**src/rtl/mux2_arbiter_4b.sv**
```systemverilog
// Two-requester round-robin arbiter feeding a 4-bit 2:1 mux into a one-entry
// output buffer; all ports use val/rdy handshakes.
module mux2_arbiter_4b #(
  parameter bit RESET_PRIO = 1'b0
) (
  input  logic       clk,
  input  logic       reset,
  input  logic       in0_val,
  output logic       in0_rdy,
  input  logic [3:0] in0_msg,
  input  logic       in1_val,
  output logic       in1_rdy,
  input  logic [3:0] in1_msg,
  output logic       out_val,
  input  logic       out_rdy,
  output logic [3:0] out_msg,
  output logic       out_src
);

  // Handshake: a message moves across a port on a rising edge exactly when
  // that port's val and rdy are both high; senders hold val/msg until then.

  typedef enum logic {
    EMPTY = 1'b0,
    FULL  = 1'b1
  } buf_state_t;

  buf_state_t state;
  logic       prio;
  logic       can_load;
  logic       grant;
  logic [3:0] mux_msg;
  logic       load;

  assign out_val  = (state == FULL);
  assign can_load = !out_val || out_rdy;

  always_comb begin
    grant = prio;
    if (in0_val && !in1_val) begin
      grant = 1'b0;
    end else if (in1_val && !in0_val) begin
      grant = 1'b1;
    end
  end

  assign mux_msg = grant ? in1_msg : in0_msg;

  // Ready is suppressed during reset so no transfer is seen by a requester.
  assign in0_rdy = !reset && can_load && in0_val && (grant == 1'b0);
  assign in1_rdy = !reset && can_load && in1_val && (grant == 1'b1);
  assign load    = in0_rdy || in1_rdy;

  always_ff @(posedge clk) begin
    if (reset) begin
      state   <= EMPTY;
      out_msg <= 4'b0000;
      out_src <= 1'b0;
      prio    <= RESET_PRIO;
    end else if (load) begin
      state   <= FULL;
      out_msg <= mux_msg;
      out_src <= grant;
      prio    <= ~grant;
    end else if (out_val && out_rdy) begin
      state <= EMPTY;
    end
  end

endmodule

```
**config.mk**
```make
export PLATFORM = ihp-sg13g2
export DESIGN_NAME = mux2_arbiter_4b
export DESIGN_NICKNAME = d
export VERILOG_FILES = /design/src/rtl/mux2_arbiter_4b.sv
export SDC_FILE = /design/constraint.sdc
export NUM_CORES = 1
export LEC_CHECK = 0
export BUFFER_PORTS_ARGS = -buffer_cell sg13g2_buf_2
export CAP_MARGIN = 30
export CORE_AREA = 22 22 85 88
export CTS_BUF_LIST = sg13g2_buf_16
export DETAILED_ROUTE_END_ITERATION = 6
export DIE_AREA = 0 0 107 110
export PLACE_DENSITY = 0.37
export SETUP_SLACK_MARGIN = 0.05
export SLEW_MARGIN = 15
export SYNTH_ARGS = -nofsm -noshare
export SYNTH_HDL_FRONTEND = slang
export SYNTH_SLANG_ARGS = --single-unit
export TNS_END_PERCENT = 50
```
**constraint.sdc**
```tcl
create_clock -name clk -period 1.1 [get_ports clk]
set_input_delay 0.165 -clock clk [delete_from_list [all_inputs] [get_ports clk]]
set_output_delay 0.165 -clock clk [all_outputs]
set_load 0.02 [all_outputs]
```
==> results.py, run 1 <==
metrics = {
    "run": {
        "cap_viol_max_count": 0,
    },
    "hold_path": {
        "hold_start": "reset",
        "min_to": "out_val",
        "hold_path_depth": 2,
        "hold_class": "input port to flip-flop",
    },
    "synthesis": {
        "synthFlopType": "dfrbpq_1",
        "ys_ff_latch": 7,
        "yosysUniqueCellTypes": 18,
        "yosysSeqAreaShare_pct": 47.7,
        "ys_warn_count": 1,
        "netlist_area_um2": 719,
        "synth_area_per_cell_um2": 15.3,
        "syn_inst": 47,
    },
    "critical_path": {
        "crit_chain": "nor2b_2 > or3_1 > a21oi_1 > a221oi_1",
        "critPathMaxFanout": 8,
        "cp.arrival_ns": 0.88,
        "rrSetupSlack_ns": 0.19,
        "criticalPathCategory": "flip-flop to flip-flop",
        "crit_required_ns": 1.07,
        "rr_endpoint": "out_msg[0]",
        "critPathLaunchType": "flip-flop",
        "timing.critical_path.to_type": "flip-flop",
        "slowest_delay_ns": 0.21,
        "r2r_start": "out_val",
        "worstRegToRegCells": 4,
        "worst_path_max_delay_cell": "or3_1",
    },
    "grt": {
        "grt_pass1_vias": 423,
        "grt_pass1_wl_mm": 2.73,
        "overflow": 0,
        "grtUsageTotal_pct": 2.37,
        "grt_max_degree": 9,
        "antenna_found_initial": 0,
    },
    "sta": {
        "clock_skew_ns": 0.000438,
        "period_needed_ns": 0.911,
        "setup_viol": 0,
        "max_clock_freq_ghz": 1.10,
        "finalSetupTns_ns": 0,
        "fin_ws_ns": 0.189,
        "fin_crit_sh_pct": 82.9,
        "rsz0062_at_grt": "false",
        "slew_headroom_pct": 94.2,
        "maxSlewViolCount": 0,
        "hold_viol": 0,
        "drv_fanout": 0,
        "tightestPinTransition_ns": 0.147,
    },
    "clock_network": {
        "ctsResizeCount": 0,
        "cts_hold_buf": 0,
        "path_clk_slew_ns": 0.02,
        "worstSkewPairLatency_ns": 0.12,
        "cts_root_buf": "buf_16",
        "numCtsBuffers": 3,
        "postCtsSetupRepairBufs": 0,
        "cts_tree": "built",
        "clk_path_buf_depth": 2,
        "htreeDepth": 1,
        "cts_sinks": 7,
    },
    "drt": {
        "wire_per_inst_um": 24.6,
        "vias": 362,
        "metal4WireLength_um": 0,
        "routed_wl_mm": 1.87,
        "dr_wl_metal3_um": 912,
        "drt_iter0_markers": 21,
        "dr.pass1.iters": 2,
        "viasPerCell": 4.76,
        "ant_nets": 0,
        "drc_errors": 0,
        "metal2Wirelength_um": 959,
        "top_layer": "Metal3",
    },
    "die": {
        "core_area_um2": 4040,
        "io_pins": 21,
        "die-area_um2": 11800,
        "die_width_um": 107,
        "taps": 0,
        "fp-row-count": 17,
        "die_h_um": 110,
        "initial_core_util_pct": 17.8,
    },
    "pwr": {
        "power.internal_mw": 0.808,
        "pwr-share-comb_pct": 9.7,
        "leakage_nw": 190,
        "switching_share_pct": 16.4,
        "ir_worst_vdd_mv": 2.98,
        "net-switching-power_mw": 0.159,
        "power_density_nw_per_um2": 905,
        "clock_power_share_pct": 51.4,
        "p_seq_share_pct": 38.8,
    },
    "place": {
        "gp_congestion": 0.486,
        "post-place-ws_ns": 0.138,
        "io_buffers": 20,
        "dpl_cell_area_um2": 927,
    },
    "cells_and_area": {
        "layout-drive-gt1-share_pct": 32.9,
        "area.growth.synth_to_final_pct": 48.7,
        "diodes": 0,
        "nets": 90,
        "final_area_um2": 1070,
    },
    "run_status": {
        "status": "complete, no violations",
    },
}
[power groups by stage]
stage,sequential [mW],clock (mW),combinational (mW)
after CTS,0.376,0.506,0.0970
after global placement,0.378,0,0.0967
final,0.376,0.498,0.0941
after detailed placement,0.378,0,0.0960
after floorplan,0.386,0,0.0473
after global routing,0.378,0.518,0.106
[flip-flops by register name (all words and copies together) (netlist names)]
| name | count |
|---|---|
| out_src | 1 |
| out_msg | 4 |
| out_val | 1 |
| prio | 1 |
[worst max-delay path by stage]
stage	start	to	slack [ns]
after global placement	in1_val	out_msg[3]	0.16
final	out_val	out_msg[0]	0.19
after floorplan	out_val	out_msg[0]	0.21
after detailed placement	in1_val	out_msg[0]	0.14
after CTS	out_val	out_msg[0]	0.16
after global routing	out_val	out_msg[0]	0.1
[kinds of logic after synthesis]
group	after synthesis	share of synthesized area [%]
flops	7	47.7
other cells	1	1.01
simple gates	18	22.7
compound gates	14	21.5
buf+inv	7	7.07
[cells in the final DEF (no fill, tap or decap), drive strengths merged, types with 3 or more instances in the layout]
cell type | netlist | layout
buf | 2 | 24
dfrbpq | 7 | 7
tiehi | 1 | 7
a21oi | 7 | 7
inv | 5 | 6
nand3 | 4 | 4
a221oi | 4 | 4
nor3 | 3 | 3
o21ai | 3 | 3
nor2b | 3 | 3
[area by class of cell]
cell class	count	area, um^2
Tie cell	7	50.8
Clock buffer	3	136
Multi-Input combinational cell	32	318
Clock inverter	1	5.44
Inverter	5	27.2
Fill cell	290	2970
Timing Repair Buffer	21	189
Sequential cell	7	343
[per-layer routing]
| metal | global-route usage (%) | up-vias |
|---|---|---|
| Metal4 | 0 | 0 |
| Metal5 | 0 | - |
| Metal3 | 4.24 | 0 |
| Metal1 | - | 220 |
| Metal2 | 5.35 | 142 |
[cells in the mapped netlist (2+ instances only)]
library cell / n / area [um^2]
a21oi_1: 6 / 54.4
nor3_1: 3 / 27.2
o21ai_1: 3 / 27.2
a221oi_1: 4 / 58.1
nor2b_1: 2 / 18.1
nor2_1: 2 / 14.5
nand2_1: 2 / 14.5
inv_1: 5 / 27.2
nand2b_1: 2 / 18.1
nand3_1: 4 / 36.3
dfrbpq_1: 7 / 343
[worst max-delay path, delay by kind of cell (launching register included)]
family           cells  cell delay [ns]
flip-flops           1             0.18
AND/OR/NAND/NOR      2             0.37
AO/OA/AOI/OAI        2             0.21
[per-stage QoR]
step | power [mW] | cells | hold slack (ns) | util, %
floorplan | 0.434 | 53 | 0.278 | -
global placement | 0.475 | 72 | 0.297 | 22.9
detailed placement | 0.474 | 72 | 0.298 | 22.9
CTS | 0.980 | 76 | 0.209 | 26.4
global route | 1.00 | 76 | 0.221 | 26.4
finish | 0.968 | 76 | 0.203 | 26.4
Note: power is estimated with default switching activity, not from simulation.
==> inputs of run 2 (changes only) <==
==> constraint.sdc (replaced) <==
create_clock -name clk -period 0.88 [get_ports clk]
set_input_delay 0.132 -clock clk [delete_from_list [all_inputs] [get_ports clk]]
set_output_delay 0.132 -clock clk [all_outputs]
set_load 0.02 [all_outputs]
==> run 2 against run 1 <==
Effect of this change:
- cell count up 3.9%
- via count grew 7.7%
- core utilization grew 1.4 points
- sequential power up 25%
- sequential share of layout area fell by 1.4 points
- clock power rose by 25%
- worst setup slack worse by 0.11 ns
- critical path depth did not move
- global-route usage is 0.13 points lower
- critical endpoint is now in0_rdy
==> results.py, run 2 (synthesis results as in run 1) <==
metrics = {
    "cells_and_area": {
        "layout-drive-gt1-share_pct": 38.0,
        "fillers": 304,
        "diodes": 0,
        "largest_reg_flops": 4,
        "final_common_cell": "buf_2",
        "area.growth.synth_to_final_pct": 56.6,
        "nets": 93,
        "layout_common_cells": "buf_2, tiehi, inv_1, a21oi_1, dfrbpq_1",
        "top_register": "out_msg",
    },
    "sta": {
        "drv_fanout": 0,
        "slew_headroom_pct": 94.2,
        "max_clock_freq_ghz": 1.25,
        "hold_viol": 0,
        "maxSlewViolCount": 0,
        "rsz0062_at_grt": "true",
        "setup_viol": 0,
        "period_needed_ns": 0.802,
        "fin_crit_sh_pct": 91.2,
        "fin_ws_ns": 0.0779,
        "clock_skew_ns": 0.000886,
        "finalSetupTns_ns": 0,
        "tightestPinTransition_ns": 0.145,
    },
    "grt": {
        "grt_pass1_vias": 417,
        "overflow": 0,
        "grt_pass1_wl_mm": 2.56,
        "antenna_found_initial": 0,
        "grt_max_degree": 9,
        "grtUsageTotal_pct": 2.24,
    },
    "drt": {
        "ant_nets": 0,
        "dr.pass1.iters": 2,
        "viasPerCell": 4.94,
        "routed_wl_mm": 1.80,
        "wire_per_inst_um": 22.8,
        "drc_errors": 0,
        "vias": 390,
        "drt_iter0_markers": 34,
    },
    "place": {
        "io_buffers": 20,
        "gp_congestion": 0.501,
        "post-place-ws_ns": 0.00489,
        "dp_hpwl_mm": 1.50,
    },
    "pwr": {
        "power_density_nw_per_um2": 1090,
        "ir_worst_vdd_mv": 2.91,
        "clock_power_share_pct": 51.0,
        "switching_share_pct": 16.6,
        "pwr-share-comb_pct": 10.5,
        "leakage_nw": 183,
        "net-switching-power_mw": 0.203,
        "p_seq_share_pct": 38.6,
        "power.internal_mw": 1.02,
        "power_mw": 1.22,
    },
    "die": {
        "taps": 0,
        "die-area_um2": 11800,
        "fp-row-count": 17,
        "io_pins": 21,
        "initial_core_util_pct": 17.8,
        "core_area_um2": 4040,
        "die_h_um": 110,
        "die_width_um": 107,
    },
    "critical_path": {
        "critPathLaunchType": "flip-flop",
        "critPathMaxFanout": 5,
        "criticalPathCategory": "flip-flop to output port",
        "cp.arrival_ns": 0.67,
        "timing.critical_path.to_type": "output port",
        "crit_required_ns": 0.75,
    },
    "clock_network": {
        "cts_hold_buf": 0,
        "cts_root_buf": "buf_16",
        "clk_path_buf_depth": 2,
        "cts_tree": "built",
        "worstSkewPairLatency_ns": 0.12,
        "htreeDepth": 1,
        "cts_sinks": 7,
        "numCtsBuffers": 3,
        "path_clk_slew_ns": 0.02,
    },
    "run_status": {
        "status": "complete, no violations",
    },
    "hold_path": {
        "hold_class": "input port to flip-flop",
    },
    "run": {
        "cap_viol_max_count": 0,
    },
}
## run 2: cell types whose count changed in the layout (fill, tap and decap cells not counted), sizes merged
cell  change
buf       +3
## run 2: cell type report
class,instances,area (um^2),share of cell area [%]
flip-flops and latches,7,345,30.6
clock inverters,1,5.44,0.484
multi-input cells,32,334,29.7
inverters,5,27.2,2.42
tie cells,7,50.8,4.52
repair buffers,24,227,20.2
clock buffers,3,136,12.1
## run 2: path summary, 6_finish.rpt
| kind | from | endpoint | slack (ns) | cells past startpoint |
|---|---|---|---|---|
| setup / recovery | prio | in0_rdy | 0.08 | 4 |
| hold / removal | in1_msg[3] | out_msg[3] | 0.20 | 3 |
| setup reg to reg | out_val | out_msg[0] | 0.08 | 3 |
| hold reg to reg | out_msg[1] | out_msg[1] | 0.30 | 2 |
## run 2: stage by stage
step | std cells | utilization, % | instance area (um^2) | hold WS, ns
6_report | 79 | 27.8 | 1120 | 0.201
5_1_grt | 79 | 27.8 | 1120 | 0.192
4_1_cts | 78 | 26.9 | 1090 | 0.191
3_5_place_dp | 74 | 23.3 | 943 | 0.300
3_3_place_gp | 74 | 23.3 | 943 | 0.300
2_1_floorplan | 53 | - | 773 | 0.245
## run 2: routing by layer
metal	wire length (um)	up-vias	GRT usage (%)
Metal1	-	226	-
Metal2	821	164	4.66
Metal3	982	0	4.30
Metal4	0	0	0
Metal5	0	-	0
## run 2: repair_timing
item                                    CTS  global route
cloned                                    0             0
resized for setup                         1             4
setup buffers                             0             1
pin swaps                                 0             1
endpoints found under the setup margin    2             5
hold endpoints to repair                  0             0
## run 2: power groups by stage
stage / registers, mW / logic [mW] / clock network (mW)
3_5_place_dp: 0.474 / 0.121 / 0
3_3_place_gp: 0.474 / 0.122 / 0
5_1_grt: 0.474 / 0.140 / 0.648
4_1_cts: 0.472 / 0.122 / 0.635
6_report: 0.471 / 0.128 / 0.623
2_1_floorplan: 0.484 / 0.0625 / 0
## run 2: critical path, stage by stage, from the launching register on
cell and delay (ns):
dfrbpq_1 0.21, nand2_1 0.07, nand2_1 0.07, nor3_2 0.09
buf_2 0.11
==> inputs of run 3 (changes only) <==
--- a/config.mk
+++ b/config.mk
@@ -6,13 +6,14 @@
 export NUM_CORES = 1
 export LEC_CHECK = 0
 export BUFFER_PORTS_ARGS = -buffer_cell sg13g2_buf_2
-export CAP_MARGIN = 30
+export CAP_MARGIN = 20
 export CORE_AREA = 22 22 85 88
 export CTS_BUF_LIST = sg13g2_buf_16
 export DETAILED_ROUTE_END_ITERATION = 6
 export DIE_AREA = 0 0 107 110
+export GPL_TIMING_DRIVEN = 1
 export PLACE_DENSITY = 0.37
-export SETUP_SLACK_MARGIN = 0.05
+export SETUP_SLACK_MARGIN = 0.2
 export SLEW_MARGIN = 15
 export SYNTH_ARGS = -nofsm -noshare
 export SYNTH_HDL_FRONTEND = slang
==> run 3 against run 2 <==
Effect of this change:
- sequential power barely moved
- design area rose by 0.48%
- first-iteration DRC count fell by 44%
- count of clock-buffer cells in the layout did not move
- worst setup slack improved by 0.015 ns
- clock skew barely moved
- maximum frequency rose by 1.9%
- via count fell by 3.3%
- wire length fell by 0.78%
- clock power fell by 0.8%
- combinational power barely moved
- critical endpoint is now in1_rdy
==> results.py, run 3 (synthesis results as in run 1) <==
metrics = {
    "run_status": {
        "status": "complete, no violations",
    },
    "drt": {
        "ant_nets": 0,
        "vias": 377,
        "drt_iter0_markers": 19,
        "drc_errors": 0,
        "metal4WireLength_um": 0,
        "dr.pass1.iters": 2,
        "dr_wl_metal3_um": 889,
        "routed_wl_mm": 1.79,
        "wire_per_inst_um": 22.7,
        "viasPerCell": 4.77,
        "metal2Wirelength_um": 900,
    },
    "sta": {
        "period_needed_ns": 0.787,
        "drv_fanout": 0,
        "setup_viol": 0,
        "tightestPinTransition_ns": 0.148,
        "maxSlewViolCount": 0,
        "fin_ws_ns": 0.0929,
        "fin_crit_sh_pct": 89.4,
        "finalSetupTns_ns": 0,
        "clock_skew_ns": 0.000419,
        "rsz0062_at_grt": "true",
        "max_clock_freq_ghz": 1.27,
        "hold_viol": 0,
        "slew_headroom_pct": 94.1,
    },
    "cells_and_area": {
        "layout_common_cells": "buf_2, tiehi, inv_1, a21oi_1, dfrbpq_1",
        "fillers": 294,
        "final_common_cell": "buf_2",
        "top_register": "out_msg",
        "fin_util_pct": 28.0,
        "diodes": 0,
        "largest_reg_flops": 4,
        "layout-drive-gt1-share_pct": 40.5,
        "nets": 93,
        "area.growth.synth_to_final_pct": 57.3,
    },
    "hold_path": {
        "hold_class": "input port to flip-flop",
        "hold_path_depth": 2,
    },
    "critical_path": {
        "worstRegToRegCells": 3,
        "cp_top_family": "buffers and inverters",
        "path_buf_inv": 2,
        "criticalPathCategory": "flip-flop to output port",
        "cp.arrival_ns": 0.66,
        "critPathLaunchType": "flip-flop",
        "crit_chain": "nor2b_2 > buf_8 > nor3_2 > buf_2",
        "worst_path_max_delay_cell": "dfrbpq_2",
        "slowest_delay_ns": 0.17,
        "crit_required_ns": 0.75,
        "critPathMaxFanout": 5,
        "timing.critical_path.to_type": "output port",
        "cp.depth": 4,
    },
    "grt": {
        "overflow": 0,
        "grt-busiest-layer": "Metal2",
        "grt_max_degree": 9,
        "grt_pass1_wl_mm": 2.69,
        "grt_pass1_vias": 429,
        "antenna_found_initial": 0,
        "grt_use_metal2_pct": 5.15,
        "grtUsagemetal3_pct": 3.85,
        "gr-usage-metal4_pct": 0,
        "grtUsageTotal_pct": 2.22,
    },
    "pwr": {
        "leakage_nw": 186,
        "switching_share_pct": 16.2,
        "p_seq_share_pct": 38.7,
        "power_density_nw_per_um2": 1080,
        "clock_power_share_pct": 50.7,
        "pwr-share-comb_pct": 10.6,
        "ir_worst_vdd_mv": 2.14,
        "net-switching-power_mw": 0.198,
        "power.internal_mw": 1.02,
    },
    "die": {
        "die_h_um": 110,
        "die_width_um": 107,
        "die-area_um2": 11800,
        "taps": 0,
        "fp-row-count": 17,
        "core_area_um2": 4040,
        "initial_core_util_pct": 17.8,
        "io_pins": 21,
    },
    "place": {
        "io_buffers": 20,
        "post-place-ws_ns": 0.0190,
        "gp_congestion": 0.476,
        "dp_hpwl_mm": 1.52,
    },
    "clock_network": {
        "cts_hold_buf": 0,
        "htreeDepth": 1,
        "numCtsBuffers": 3,
        "clk_path_buf_depth": 2,
        "cts_tree": "built",
        "path_clk_slew_ns": 0.02,
        "cts_sinks": 7,
        "cts_root_buf": "buf_16",
        "worstSkewPairLatency_ns": 0.12,
    },
    "run": {
        "cap_viol_max_count": 0,
    },
}
[run 3: layout make-up]
cell class / instances / area [um^2] / area share (%)
clock buffer: 3 / 136 / 12.0
clock inverter: 1 / 5.44 / 0.482
inverter: 5 / 27.2 / 2.41
multi-input combinational: 32 / 337 / 29.9
sequential: 7 / 347 / 30.7
tie: 7 / 50.8 / 4.49
timing repair buffer: 24 / 227 / 20.1
[run 3: path summary, 6_finish.rpt]
check,startpoint,endpoint,slack (ns)
hold / removal,reset,out_val,0.19
setup reg to reg,out_val,out_msg[2],0.10
hold reg to reg,out_msg[3],out_msg[3],0.30
setup / recovery,out_val,in1_rdy,0.09
[run 3: repair_timing]
item / 4_1_cts / 5_1_grt
gates resized for setup: 6 / 1
setup buffers: 1 / 0
setup endpoints to repair: 8 / 8
pin swaps: 3 / 1
[run 3: metal layers]
metal	share of wire (%)	vias up
Metal1	-	227
Metal2	50	150
Metal3	50	0
Metal4	0	0
Metal5	0	-
[run 3: through the flow]
| stage | cell area (um^2) | total power, mW | hold slack, ns | cells |
|---|---|---|---|---|
| after floorplan | 773 | 0.547 | 0.250 | 53 |
| after global placement | 943 | 0.595 | 0.297 | 74 |
| after detailed placement | 943 | 0.595 | 0.295 | 74 |
| after CTS | 1130 | 1.23 | 0.186 | 79 |
| after global routing | 1130 | 1.26 | 0.192 | 79 |
| final | 1130 | 1.22 | 0.187 | 79 |
[run 3: power by group through the flow]
stage / sequential [mW] / combinational (mW) / clock, mW
CTS: 0.473 / 0.130 / 0.629
global placement: 0.474 / 0.121 / 0
finish: 0.472 / 0.129 / 0.618
detailed placement: 0.474 / 0.121 / 0
global route: 0.475 / 0.143 / 0.638
floorplan: 0.484 / 0.0625 / 0
